--- config.mk ---
export PLATFORM = ihp-sg13g2
export DESIGN_NAME = lbist_session_ctrl
export DESIGN_NICKNAME = d
export VERILOG_FILES = /design/src/rtl/lbist_ctrl_pkg.sv /design/src/rtl/lbist_session_ctrl.sv
export SDC_FILE = /design/constraint.sdc
export NUM_CORES = 1
export LEC_CHECK = 0
export ABC_AREA = 1
export BUFFER_PORTS_ARGS = -buffer_cell sg13g2_buf_2
export CAP_MARGIN = 0
export CORE_MARGIN = 22
export CORE_UTILIZATION = 35
export CTS_CLUSTER_DIAMETER = 200
export DETAILED_ROUTE_END_ITERATION = 6
export HOLD_SLACK_MARGIN = 0.05
export PLACE_DENSITY = 0.57
export SETUP_SLACK_MARGIN = 0.3
export SLEW_MARGIN = 20
export SYNTH_ARGS = -nofsm -noshare
export SYNTH_HDL_FRONTEND = slang
export SYNTH_SLANG_ARGS = --single-unit
--- constraint.sdc ---
create_clock -name clk_i -period 3.1 [get_ports clk_i]
set_input_delay 0.465 -clock clk_i [delete_from_list [all_inputs] [get_ports clk_i]]
set_output_delay 0.465 -clock clk_i [all_outputs]
set_load 0.05 [all_outputs]
--- src/rtl/lbist_ctrl_pkg.sv ---
// Shared types for the LBIST power-on session controller: state encoding,
// default timing constants and the core test-pin bundle with its state decode.
package lbist_ctrl_pkg;

  localparam int unsigned DEF_RST_HOLD_CYCLES = 4;
  localparam int unsigned DEF_SETTLE_CYCLES   = 2;
  localparam int unsigned DEF_TIMEOUT_CYCLES  = 65536;

  typedef enum logic [2:0] {
    S_IDLE,
    S_T_RST,
    S_SETUP,
    S_RUN,
    S_EVAL,
    S_F_RST,
    S_FUNC,
    S_FAIL
  } lbist_state_e;

  typedef struct packed {
    logic rst_n;
    logic clk_en;
    logic test_mode;
    logic test_mode_tp;
    logic normal_test;
  } core_pins_t;

  // EVAL keeps the RUN pin values so the core is undisturbed while the verdict is judged.
  function automatic core_pins_t pins_decode(lbist_state_e s);
    core_pins_t p;
    p = '{rst_n: 1'b0, clk_en: 1'b0, test_mode: 1'b0, test_mode_tp: 1'b0, normal_test: 1'b1};
    case (s)
      S_T_RST:                p = '{1'b0, 1'b1, 1'b1, 1'b1, 1'b0};
      S_SETUP, S_RUN, S_EVAL: p = '{1'b1, 1'b1, 1'b1, 1'b1, 1'b0};
      S_F_RST:                p = '{1'b0, 1'b1, 1'b0, 1'b0, 1'b1};
      S_FUNC:                 p = '{1'b1, 1'b1, 1'b0, 1'b0, 1'b1};
      default:                p = '{1'b0, 1'b0, 1'b0, 1'b0, 1'b1};
    endcase
    return p;
  endfunction

endpackage

--- src/rtl/lbist_session_ctrl.sv ---
// Power-on self-test sequencer: test-mode reset, LBIST run with timeout, verdict,
// then functional reset and gated fetch enable (or park in reset on failure).
module lbist_session_ctrl
  import lbist_ctrl_pkg::*;
#(
  parameter int unsigned RST_HOLD_CYCLES = DEF_RST_HOLD_CYCLES,
  parameter int unsigned SETTLE_CYCLES   = DEF_SETTLE_CYCLES,
  parameter int unsigned TIMEOUT_CYCLES  = DEF_TIMEOUT_CYCLES
) (
  input  logic clk_i,
  input  logic rst_ni,
  input  logic start_i,
  input  logic bist_en_i,
  input  logic fetch_enable_i,
  input  logic core_test_over_i,
  input  logic core_go_nogo_i,
  output logic core_rst_no,
  output logic core_clock_en_o,
  output logic core_test_mode_o,
  output logic core_test_mode_tp_o,
  output logic core_normal_test_o,
  output logic core_fetch_enable_o,
  output logic busy_o,
  output logic done_o,
  output logic pass_o,
  output logic timeout_o
);

  localparam int unsigned MAX_AB = (RST_HOLD_CYCLES > SETTLE_CYCLES) ? RST_HOLD_CYCLES : SETTLE_CYCLES;
  localparam int unsigned MAX_P  = (MAX_AB > TIMEOUT_CYCLES) ? MAX_AB : TIMEOUT_CYCLES;
  localparam int unsigned CNT_W  = $clog2(MAX_P) + 1;

  // Counter is loaded with N-1 on entry so a state lasts exactly N cycles.
  localparam logic [CNT_W-1:0] HOLD_LD   = CNT_W'(RST_HOLD_CYCLES - 1);
  localparam logic [CNT_W-1:0] SETTLE_LD = CNT_W'(SETTLE_CYCLES - 1);
  localparam logic [CNT_W-1:0] TMO_LD    = CNT_W'(TIMEOUT_CYCLES - 1);

  lbist_state_e     r_state;
  lbist_state_e     w_state_nxt;
  logic [CNT_W-1:0] r_cnt;
  logic [CNT_W-1:0] w_cnt_nxt;
  logic             r_verdict;
  logic             w_verdict_nxt;
  logic             w_timeout_evt;
  logic             w_cnt_zero;
  core_pins_t       r_pins;
  logic             r_fetch;
  logic             r_busy;
  logic             r_done;
  logic             r_pass;
  logic             r_timeout;

  assign w_cnt_zero = (r_cnt == '0);

  always_comb begin
    w_state_nxt   = r_state;
    w_cnt_nxt     = r_cnt;
    w_verdict_nxt = r_verdict;
    w_timeout_evt = 1'b0;
    case (r_state)
      S_IDLE: begin
        if (start_i) begin
          w_state_nxt = bist_en_i ? S_T_RST : S_F_RST;
          w_cnt_nxt   = HOLD_LD;
        end
      end
      S_T_RST: begin
        if (w_cnt_zero) begin
          w_state_nxt = S_SETUP;
          w_cnt_nxt   = SETTLE_LD;
        end else begin
          w_cnt_nxt = r_cnt - CNT_W'(1);
        end
      end
      // test_over is deliberately not looked at here: it may still be high from a previous run.
      S_SETUP: begin
        if (w_cnt_zero) begin
          w_state_nxt = S_RUN;
          w_cnt_nxt   = TMO_LD;
        end else begin
          w_cnt_nxt = r_cnt - CNT_W'(1);
        end
      end
      S_RUN: begin
        if (core_test_over_i) begin
          w_state_nxt   = S_EVAL;
          w_verdict_nxt = core_go_nogo_i;
          w_cnt_nxt     = '0;
        end else if (w_cnt_zero) begin
          w_state_nxt   = S_FAIL;
          w_timeout_evt = 1'b1;
          w_cnt_nxt     = '0;
        end else begin
          w_cnt_nxt = r_cnt - CNT_W'(1);
        end
      end
      S_EVAL: begin
        if (r_verdict) begin
          w_state_nxt = S_F_RST;
          w_cnt_nxt   = HOLD_LD;
        end else begin
          w_state_nxt = S_FAIL;
          w_cnt_nxt   = '0;
        end
      end
      S_F_RST: begin
        if (w_cnt_zero) begin
          w_state_nxt = S_FUNC;
          w_cnt_nxt   = '0;
        end else begin
          w_cnt_nxt = r_cnt - CNT_W'(1);
        end
      end
      default: begin
        w_state_nxt = r_state;
      end
    endcase
  end

  // Outputs decode the next state so they switch on the same edge as r_state.
  always_ff @(posedge clk_i or negedge rst_ni) begin
    if (!rst_ni) begin
      r_state   <= S_IDLE;
      r_cnt     <= '0;
      r_verdict <= 1'b0;
      r_pins    <= pins_decode(S_IDLE);
      r_fetch   <= 1'b0;
      r_busy    <= 1'b0;
      r_done    <= 1'b0;
      r_pass    <= 1'b0;
      r_timeout <= 1'b0;
    end else begin
      r_state   <= w_state_nxt;
      r_cnt     <= w_cnt_nxt;
      r_verdict <= w_verdict_nxt;
      r_pins    <= pins_decode(w_state_nxt);
      r_fetch   <= (w_state_nxt == S_FUNC) && fetch_enable_i;
      r_busy    <= (w_state_nxt == S_T_RST) || (w_state_nxt == S_SETUP) ||
                   (w_state_nxt == S_RUN)   || (w_state_nxt == S_EVAL)  ||
                   (w_state_nxt == S_F_RST);
      r_done    <= (w_state_nxt == S_FUNC) || (w_state_nxt == S_FAIL);
      r_pass    <= (w_state_nxt == S_FUNC);
      r_timeout <= r_timeout || w_timeout_evt;
    end
  end

  assign core_rst_no         = r_pins.rst_n;
  assign core_clock_en_o     = r_pins.clk_en;
  assign core_test_mode_o    = r_pins.test_mode;
  assign core_test_mode_tp_o = r_pins.test_mode_tp;
  assign core_normal_test_o  = r_pins.normal_test;
  assign core_fetch_enable_o = r_fetch;
  assign busy_o              = r_busy;
  assign done_o              = r_done;
  assign pass_o              = r_pass;
  assign timeout_o           = r_timeout;

endmodule

==> summary.txt, run 1 <==
Timing
  – Max-fanout violation count: 0
  – Worst-Margin Slew: 0.259 ns
  – Final Cycle Share: 0.700
  – Max Fclk: around 0.46 GHz
  – Final worst-path setup slack: a little over 0.9 ns
  – Post-layout min period: between 2 and 2.5 ns
  – Clock skew: approximately 0.008 ns
  – Fin Hold WS: roughly 0.29 ns
  – Final Hold Vio Count: 0
  – Setup violations, final: 0
  – TNS Setup: 0 ns
  – Unrepaired setup endpoints after global routing: no
  – Max Slew Vio Count: 0
  – Slew margin rel.: 0.897

Route
  – DRC Markers: 0
  – Metal4 WL post-DR: roughly 7 um
  – Via/cell ratio: roughly 5.5
  – DRT antenna net count: 0
  – Routed length per instance: 19.1 um
  – 1st-iter DRT viols: between 50 and 60
  – Vias: ~1200
  – Metal3 Wirelength: around 1800 um
  – Post-Route WL: slightly above 4000 um
  – Metal2 WL: about 2300 um
  – DRT Pass-1 Iters: 4

Floorplanning
  – Die X-Extent: 133 um
  – DIE AREA: 17600 um2
  – Core ar.: roughly 7700 um2
  – # Taps: 0
  – Die height: about 130 um
  – Row count: 23
  – Io pins: 17
  – Initial core utilization: 0.359

Placed design
  – Count of buffers from port buffering: 16
  – Dpl ws: approximately 0.93 ns
  – GP Congestion: a little under 0.5
  – Dpl hpwl: between 3000 and 4000 um

Setup path
  – CP peak stage delay: ~0.25 ns
  – Worst setup startpoint: r_cnt[0]
  – Worst r2r src: r_cnt[0]
  – Nature of the critical path startpoint: flop
  – Critical path's top delay family: simple AND/OR/NAND/NOR gates
  – CP bufs+invs: 1
  – Crit path cell chain: nor2_2, nand4_1, nor3_2, nand3_1, nor3_2, nand3_1, nor3_2, nand3_1, a21o_1, buf_1, o21ai_1, o21ai_1
  – Critical path class: flop to flop
  – Crit end category: flop
  – Worst Path Max Fanout: 8
  – CP Data Required Time: 3.20 ns
  – Arr. time, crit path: 2.27 ns
  – Slowest cell on the critical path: a21o_1

Synthesis
  – Yosys top cell area share: 0.533
  – Synth Warn #: 1
  – Synth unique cells: 23
  – Syn avg cell area: roughly 15 um2
  – Cells taking the most area after synthesis: dfrbpq_1 53%, o21ai_1 9.9%, inv_1 6.7%
  – Syn_nets: ~190
  – Largest area contributor in the netlist: dfrbpq_1
  – Number of synthesized register bits: 30
  – Post-synthesis cell count: 187
  – Register area share after synthesis: 0.533
  – Synth Cell Area: ~2800 um2

Cells and area
  – Most common cell after layout, fill and taps aside: inv_1
  – Area Overhead vs Synth: 10.8%
  – Filler instances: 490
  – Multi-input gate area: approximately 1100 um2
  – Inserted Diodes: 0
  – Most frequent cells in the layout: 36 x inv_1, 30 x o21ai_1, 30 x dfrbpq_1, 23 x nand2_1, 18 x nor2_1
  – Layout Nets: 224
  – Seq. cell area: around 1500 um2
  – Share of layout cells above drive strength 1: 0.157

Clock network
  – Clock transition at path regs: 0.04 ns
  – H-Tree Depth: 3
  – CTS tree: done
  – TritonCTS buffer count: 9
  – Clk sinks: 30
  – Post-CTS Setup Bufs: 0
  – CTS resizes: 0
  – Longest Clk Path Bufs: 2
  – Worst skew pair latency: between 0.2 and 0.25 ns
  – CTS root buf: buf_4
  – Hold buffers post-CTS: 0

Pwr
  – Worst VDD drop: 4060 uV
  – Power Density: between 400 and 500 nW/um2
  – Leakage: around 0.3 uW

Global routing
  – Initial antenna violation count: 0
  – First-pass GRT wire length: 6920 um
  – Global route overflow: 0
  – Vias in the first global route: roughly 1300
  – Largest net degree at the start of global routing: 9
  – Total track usage: 0.0358

Job
  – Max-cap violations: 0

Status
  – Status: finished, final reports clean

Hold path
  – Hold path start: timeout_o
  – Hold WC Path Type: flop to flop
[power breakdown]
| part | switching [uW] | internal [uW] | total [uW] |
|---|---|---|---|
| Combinational | 313 | 150 | 464 |
| Sequential | 44.3 | 704 | 748 |
| Clock | 90.5 | 108 | 199 |
[worst paths after layout]
kind,to,slack (ns),cells past startpoint
hold reg to reg,timeout_o,0.29,2
setup reg to reg,r_cnt[2],0.93,12
min in group asynchronous,r_state[0],0.44,1
setup / recovery,r_cnt[2],0.93,12
hold / removal,timeout_o,0.29,2
max in group asynchronous,r_cnt[7],2.14,3
[Yosys cell counts (all sizes together)]
master  instances
nand4           2
xnor2           3
and2            3
nor2b           3
nand2          24
a221oi          1
nand2b          1
o21ai          30
nor3            5
nor2           20
inv            35
buf             4
a21oi           9
a21o            1
dfrbpq         30
nand3          16
[stage by stage]
step                      utilization  total power, uW  area, um2  cells
final                           0.398             1410       3060    217
after global routing            0.398             1500       3060    217
after CTS                       0.398             1420       3060    217
after detailed placement        0.380             1220       2920    206
after global placement          0.380             1220       2920    206
after floorplan                     -             1110       2760    187
[state kept, by name, summed over array words and instances (netlist names)]
| signal | flops |
|---|---|
| core_fetch_enable_o | 1 |
| r_cnt | 17 |
| timeout_o | 1 |
| core_normal_test_o | 1 |
| busy_o | 1 |
| core_rst_no | 1 |
| pass_o | 1 |
| core_test_mode_o | 1 |
| done_o | 1 |
| core_clock_en_o | 1 |
| r_state | 3 |
| r_verdict | 1 |
[cell type report]
| class | count | area share |
|---|---|---|
| flip-flops and latches | 30 | 0.480 |
| multi-input cells | 118 | 0.346 |
| repair buffers | 23 | 0.0641 |
| inverters | 35 | 0.0629 |
| clock buffers | 9 | 0.0427 |
| clock inverters | 2 | 0.00356 |
[worst register-to-register path: stages (launching register included)]
cell and delay, ns:
dfrbpq_1 0.22, nor2_2 0.09, nand4_1 0.17, nor3_2 0.19, nand3_1 0.18, nor3_2 0.14, nand3_1 0.14, nor3_2 0.13
nand3_1 0.23, a21o_1 0.25, buf_1 0.18, o21ai_1 0.07, o21ai_1 0.06
[logic make-up after synthesis]
kind of cell / count (synthesis) / synth area share
AOI/OAI and AO/OA: 41 / 0.138
xor gates and xnor gates: 3 / 0.0158
buffers and inverters: 39 / 0.0835
DFF: 30 / 0.533
and+or+nand+nor: 74 / 0.230
[layer usage]
| metal | vias to the layer above | share of wire | global-route usage |
|---|---|---|---|
| Metal3 | 2 | 0.44 | 0.0599 |
| Metal1 | 685 | - | - |
| Metal5 | - | 0 | 0 |
| Metal4 | 0 | 0.0017 | 0 |
| Metal2 | 509 | 0.56 | 0.0862 |
No activity file was read; power rests on OpenSTA's default activity.
==> inputs of run 2 (changes only) <==
ABC_AREA = 0   (was 1)
PLACE_DENSITY = 0.56   (was 0.57)
clock period = 2.1 ns   (was 3.1 ns; I/O delays follow)
==> summary.txt, run 2 <==
Pwr
  – Switching Share: 0.145 (-0.173)
  – Leakage: 0.327 uW (+8.6%)
  – Clk pwr share: 0.269 (+0.128)
  – Power Density: 320 nW/um2 (-31%)
  – Reg power frac: 0.701 (+0.171)
  – Int Pwr: 933 uW (-3.0%)
  – Logic pwr share: 0.030 (-0.299)
  – Worst VDD drop: 1810 uV (-55%)
  – Net Switching: 158 uW (-65%)
  – Total power: 1090 uW (-23%)

Timing
  – Max Fclk: 0.616 GHz (+34%)
  – Setup violations, final: 0 (unchanged)
  – Worst-Margin Slew: 0.453 ns (+0.194 ns)
  – Final Hold Vio Count: 0 (unchanged)
  – Unrepaired setup endpoints after global routing: no
  – Max-fanout violation count: 0 (unchanged)
  – Max Slew Vio Count: 0 (unchanged)
  – Slew margin rel.: 0.819 (-0.0772)
  – Post-layout min period: 1.62 ns (-0.548 ns)
  – TNS Setup: 0 ns (unchanged)
  – Clock skew: 0.00257 ns (-0.00539 ns)
  – Final Cycle Share: 0.773 (+0.0724)

Route
  – Metal4 WL post-DR: 70 um (+900%)
  – DRT Pass-1 Iters: 4 (unchanged)
  – 1st-iter DRT viols: 62 (+22%)
  – Vias: 1479 (+24%)
  – Routed length per instance: 24.5 um (+28%)
  – Post-Route WL: 5800 um (+39%)
  – Via/cell ratio: 6.24 (+13%)
  – DRT antenna net count: 0 (unchanged)
  – DRC Markers: 0 (unchanged)
  – Metal3 Wirelength: 2590 um (+42%)
  – Metal2 WL: 3130 um (+35%)

Floorplanning
  – Initial core utilization: 0.358 (-0.00103)
  – DIE AREA: 18700 um2 (+6.1%)
  – # Taps: 0 (unchanged)
  – Row count: 24 (+4.3%)
  – Die X-Extent: 137 um (+3.0%)
  – Die height: 137 um (+3.0%)
  – Io pins: 17 (unchanged)
  – Core ar.: 8400 um2 (+9.5%)

Global routing
  – Routing usage on Metal4: 0 (unchanged)
  – Total track usage: 0.0468 (+0.0110)
  – Global route overflow: 0 (unchanged)
  – Metal3 Usage GRT: 0.0737 (+0.0139)
  – Largest net degree at the start of global routing: 9 (unchanged)
  – GR peak layer: Metal2
  – Metal2 usage: 0.119 (+0.0327)
  – Initial antenna violation count: 0 (unchanged)
  – Vias in the first global route: 1502 (+20%)
  – First-pass GRT wire length: 9240 um (+34%)

Setup path
  – Critical path class: flop to flop
  – Crit end category: flop
  – CP Data Required Time: 2.19 ns (-1.01 ns)
  – Worst setup startpoint: r_cnt[2]
  – R2r worst-path depth: 9 (-3)
  – R2R Setup Slk: 0.48 ns (-0.45 ns)
  – Worst setup path end: r_cnt[5]
  – Worst Path Max Fanout: 6 (-2)
  – Critical R2R Capture: r_cnt[5]
  – Arr. time, crit path: 1.71 ns (-0.56 ns)
  – Worst r2r src: r_cnt[2]
  – Nature of the critical path startpoint: flop

Synthesis
  – Number of synthesized register bits: 30 (unchanged)
  – Synth Cell Area: 3010 um2 (+9.1%)
  – Top-count cell post-synth: dfrbpq_1
  – Syn avg cell area: 15.5 um2 (+5.2%)
  – Post-synth top cells: 30 x dfrbpq_1, 26 x o21ai_1, 18 x a21oi_1, 18 x inv_1
  – Compound-Gate Fraction of Synth Area: 0.191 (+0.0528)
  – Yosys top cell area share: 0.488 (-0.0446)
  – Synth unique cells: 29 (+26%)
  – Register area share after synthesis: 0.488 (-0.0446)
  – Syn_nets: 201 (+3.6%)
  – Cells taking the most area after synthesis: dfrbpq_1 49%, o21ai_1 7.8%, a21oi_1 5.4%
  – Main combinational cell family by area after synthesis: simple AND/OR/NAND/NOR gates
  – Synth Warn #: 1 (unchanged)
  – XOR/XNOR Fraction of Synth Area: 0.00482 (-0.0110)
  – Largest area contributor in the netlist: dfrbpq_1
  – Multiplexer share of the synthesized area: 0.0181 (+0.0181)
  – Post-synthesis cell count: 194 (+3.7%)
  – Main synth FF type: dfrbpq_1
  – Simple-Gate Fraction of Synth Area: 0.240 (+0.00966)

Cells and area
  – Design area: 3410 um2 (+11%)
  – Biggest regs: r_cnt x17, r_state x3
  – Max reg flops: 17 (unchanged)
  – Most flops, register: r_cnt
  – Most frequent cells in the layout: 30 x dfrbpq_1, 26 x o21ai_1, 23 x buf_1, 20 x inv_1, 18 x a21oi_1
  – Filler instances: 531 (+8.4%)
  – Area Overhead vs Synth: 13.1%
  – Inserted Diodes: 0 (unchanged)
  – Layout Nets: 244 (+8.9%)
  – Most common cell after layout, fill and taps aside: dfrbpq_1
  – Share of layout cells above drive strength 1: 0.131 (-0.0259)

Clock network
  – CTS tree: done
  – Clk sinks: 30 (unchanged)
  – CTS root buf: buf_4
  – H-Tree Depth: 3 (unchanged)
  – TritonCTS buffer count: 9 (unchanged)
  – Clock transition at path regs: 0.04 ns (about the same)
  – Worst skew pair latency: 0.22 ns (about the same)
  – Longest Clk Path Bufs: 2 (unchanged)

Placed design
  – GP Congestion: 0.463 (-5.5%)
  – Dpl hpwl: 4400 um (+37%)
  – DP Area: 3200 um2 (+9.8%)
  – Count of buffers from port buffering: 16 (unchanged)

Hold path
  – Hold depth: 2 (unchanged)
  – Hold WC Path Type: input pin to flop

Status
  – Status: finished, final reports clean

Job
  – Max-cap violations: 0 (unchanged)
[run 2: cell types whose count changed in the layout (fill, tap and decap cells not counted), sizes merged, moves of 5 or more]
| cell | change |
|---|---|
| a22oi | +5 |
| nor2 | -5 |
| nand3 | -9 |
| nand2 | -9 |
| nor4 | +6 |
| buf | +17 |
| inv | -17 |
| a21oi | +10 |
[run 2: kinds of logic (layout without fill, tap and decap cells)]
logic type             after synthesis  count (layout)
flip-flops                          30              30
AO/OA/AOI/OAI                       58              58
multiplexers                         3               3
XOR/XNOR                             1               1
AND/OR/NAND/NOR                     76              76
buffers and inverters               26              69
[run 2: power by group through the flow]
stage | Clock [uW] | Combinational [uW] | Sequential, uW
6_report | 294 | 32.5 | 765
5_1_grt | 328 | 35.2 | 765
4_1_cts | 302 | 33.0 | 765
3_5_place_dp | 0 | 33.0 | 773
3_3_place_gp | 0 | 33.1 | 773
2_1_floorplan | 0 | 9.52 | 779
[run 2: worst max-delay path: stages (launching register included)]
cell,delay [ns]
dfrbpq_1,0.23
nor4_2,0.07
buf_1,0.13
and4_1,0.14
a221oi_1,0.27
inv_1,0.12
nor3_2,0.15
a22oi_1,0.11
buf_1,0.16
o21ai_1,0.11
[run 2: cell type report]
type / count / area (um2) / area share
Clock buffer: 9 / 131 / 0.0383
Clock inverter: 2 / 10.9 / 0.00319
Sequential cell: 30 / 1470 / 0.431
Multi-Input combinational cell: 138 / 1380 / 0.404
Inverter: 18 / 98.0 / 0.0288
Timing Repair Buffer: 40 / 321 / 0.0942
[run 2: metal layers]
layer   part of all wire  up-vias
Metal5                 0        -
Metal4             0.012        0
Metal3              0.45       10
Metal2              0.54      679
Metal1                 -      790
[run 2: how the worst min path moves through the flow]
| stage | to | from | slack (ns) |
|---|---|---|---|
| 6_report | core_fetch_enable_o | fetch_enable_i | 0.25 |
| 3_5_place_dp | r_cnt[16] | r_cnt[16] | 0.26 |
| 2_1_floorplan | r_cnt[16] | r_cnt[16] | 0.25 |
| 5_1_grt | core_fetch_enable_o | fetch_enable_i | 0.22 |
| 3_3_place_gp | r_cnt[16] | r_cnt[16] | 0.26 |
| 4_1_cts | core_fetch_enable_o | fetch_enable_i | 0.24 |
[run 2: timing repair]
| item | CTS | global route |
|---|---|---|
| setup buffers | 0 | 7 |
| hold endpoints to repair | 0 | 0 |
| setup endpoints to repair | 0 | 15 |
| gates resized for setup | 0 | 1 |
| hold buffers | 0 | 0 |
[run 2: stage by stage]
step | instances | hold slack [ns] | setup WS [ns] | utilization
finish | 237 | 0.245 | 0.477 | 0.405
global route | 237 | 0.224 | 0.305 | 0.405
CTS | 230 | 0.236 | 0.346 | 0.398
detailed placement | 219 | 0.258 | 0.354 | 0.381
global placement | 219 | 0.255 | 0.408 | 0.381
floorplan | 194 | 0.246 | 0.654 | -
==> inputs of run 3 (changes only) <==
clock period = 1.5 ns   (was 2.1 ns; I/O delays follow)
==> summary.txt, run 3 (synthesis results as in run 2) <==
Setup path
  – R2R Setup Slk: 0.1 ns (-0.38 ns)
  – Crit end category: flop
  – Arr. time, crit path: 1.50 ns (-0.21 ns)
  – Nature of the critical path startpoint: flop
  – CP Data Required Time: 1.60 ns (-0.59 ns)
  – Worst Path Max Fanout: 6 (unchanged)
  – Critical path class: flop to flop

Global routing
  – Total track usage: 0.0477 (+0.000951)
  – Largest net degree at the start of global routing: 9 (unchanged)
  – First-pass GRT wire length: 9600 um (+3.9%)
  – Initial antenna violation count: 0 (unchanged)
  – Vias in the first global route: 1579 (+5.1%)
  – Global route overflow: 0 (unchanged)

Timing
  – Slew margin rel.: 0.898 (+0.0786)
  – Unrepaired setup endpoints after global routing: yes
  – Final Hold Vio Count: 0 (unchanged)
  – Fin Hold WS: 0.162 ns (-0.0835 ns)
  – Clock skew: 0.00825 ns (+0.00568 ns)
  – TNS Setup: 0 ns (unchanged)
  – Worst-Margin Slew: 0.256 ns (-0.197 ns)
  – Max Fclk: 0.713 GHz (+16%)
  – Final Cycle Share: 0.935 (+0.162)
  – Max Slew Vio Count: 0 (unchanged)
  – Setup violations, final: 0 (unchanged)
  – Max-fanout violation count: 0 (unchanged)
  – Post-layout min period: 1.40 ns (-0.220 ns)

Cells and area
  – Post-route insts no fill: 279 (+18%)
  – Multi-input gate area: 1470 um2 (+6.7%)
  – Max reg flops: 17 (unchanged)
  – Util after Layout: 0.464 (+0.0585)
  – Area Overhead vs Synth: 29.5%
  – Share of layout cells above drive strength 1: 0.265 (+0.134)
  – Most flops, register: r_cnt
  – Biggest regs: r_cnt x17, r_state x3
  – Seq. cell area: 1490 um2 (+1.4%)
  – Most common cell after layout, fill and taps aside: buf_1
  – Inserted Diodes: 0 (unchanged)
  – Most frequent cells in the layout: 52 x buf_1, 26 x o21ai_1, 26 x buf_2, 19 x inv_1, 19 x dfrbpq_1
  – Layout Nets: 282 (+16%)
  – Filler instances: 537 (+1.1%)

Route
  – Vias: 1663 (+12%)
  – Post-Route WL: 6520 um (+12%)
  – Via/cell ratio: 5.96 (-4.5%)
  – Routed length per instance: 23.4 um (-4.5%)
  – DRT antenna net count: 0 (unchanged)
  – DRC Markers: 0 (unchanged)
  – 1st-iter DRT viols: 93 (+50%)
  – DRT Pass-1 Iters: 4 (unchanged)

Floorplanning
  – # Taps: 0 (unchanged)
  – Io pins: 17 (unchanged)
  – Die X-Extent: 137 um (unchanged)
  – DIE AREA: 18700 um2 (unchanged)
  – Initial core utilization: 0.358 (unchanged)
  – Row count: 24 (unchanged)
  – Die height: 137 um (unchanged)
  – Core ar.: 8400 um2 (unchanged)

Clock network
  – H-Tree Depth: 3 (unchanged)
  – Clk sinks: 30 (unchanged)
  – Hold buffers post-CTS: 0 (unchanged)
  – TritonCTS buffer count: 9 (unchanged)
  – CTS tree: done
  – Longest Clk Path Bufs: 2 (unchanged)
  – CTS root buf: buf_4
  – Worst skew pair latency: 0.22 ns (about the same)
  – Clock transition at path regs: 0.04 ns (about the same)

Placed design
  – Count of buffers from port buffering: 16 (unchanged)
  – Dpl hpwl: 4350 um (-1.0%)
  – GP Congestion: 0.456 (-1.6%)
  – Placed Cells: 230 (+5.0%)

Job
  – Max-cap violations: 0 (unchanged)

Pwr
  – Leakage: 0.298 uW (-8.9%)
  – Power Density: 405 nW/um2 (+26%)
  – Worst VDD drop: 3290 uV (+82%)
  – Total power: 1580 uW (+44%)

Hold path
  – Hold WC Path Type: input pin to flop

Status
  – Status: finished, final reports clean
run 3: changes by cell type in the layout (fill, tap and decap cells not counted), sizes merged:
cell,before,now
buf,49,91
run 3: repair_timing:
action / CTS / global route
pin swaps: 15 / 13
setup buffers: 16 / 18
hold endpoints to repair: 0 / 0
setup endpoints to repair: 27 / 28
resized for setup: 24 / 13
run 3: worst paths after layout:
path / from / cells past startpoint / to
worst max register to register: r_cnt[0] / 8 / r_cnt[9]
max in group asynchronous: rst_ni / 2 / timeout_o
min in group asynchronous: rst_ni / 1 / r_cnt[10]
worst min-delay path: fetch_enable_i / 2 / core_fetch_enable_o
worst min register to register: timeout_o / 1 / timeout_o
worst max-delay path: r_cnt[0] / 8 / r_cnt[9]
run 3: final cells by class:
| class | instances | area share |
|---|---|---|
| Sequential cell | 30 | 0.382 |
| Clock buffer | 13 | 0.0409 |
| Multi-Input combinational cell | 138 | 0.377 |
| Clock inverter | 2 | 0.00279 |
| Timing Repair Buffer | 78 | 0.172 |
| Inverter | 18 | 0.0256 |
run 3: per-stage QoR:
stage	area (um2)	setup WS [ns]
5_1_grt	3900	0.00826
6_report	3900	0.0976
3_5_place_dp	3340	0.0521
3_3_place_gp	3340	0.0203
4_1_cts	3710	0.161
2_1_floorplan	3050	0.0739
run 3: worst max-delay path, cell delays in order, from the launching register on:
cell and delay (ns):
dfrbpq_2 0.20, nor4_2 0.19, nand4_1 0.18, buf_2 0.14, o21ai_1 0.15, nor3_2 0.08, a22oi_1 0.12, buf_4 0.15
o21ai_1 0.07
run 3: power breakdown:
group          internal (uW)  switching, uW
sequential              1070           2.62
combinational           16.7           30.3
clock                    253            204
total                   1340            237
run 3: routing by layer:
metal   global-route usage  wire length, um  vias to the layer above
Metal4                   0              253                        0
Metal2               0.126             3640                      741
Metal3              0.0716             2630                       47
Metal1                   -                -                      875
Metal5                   0                0                        -
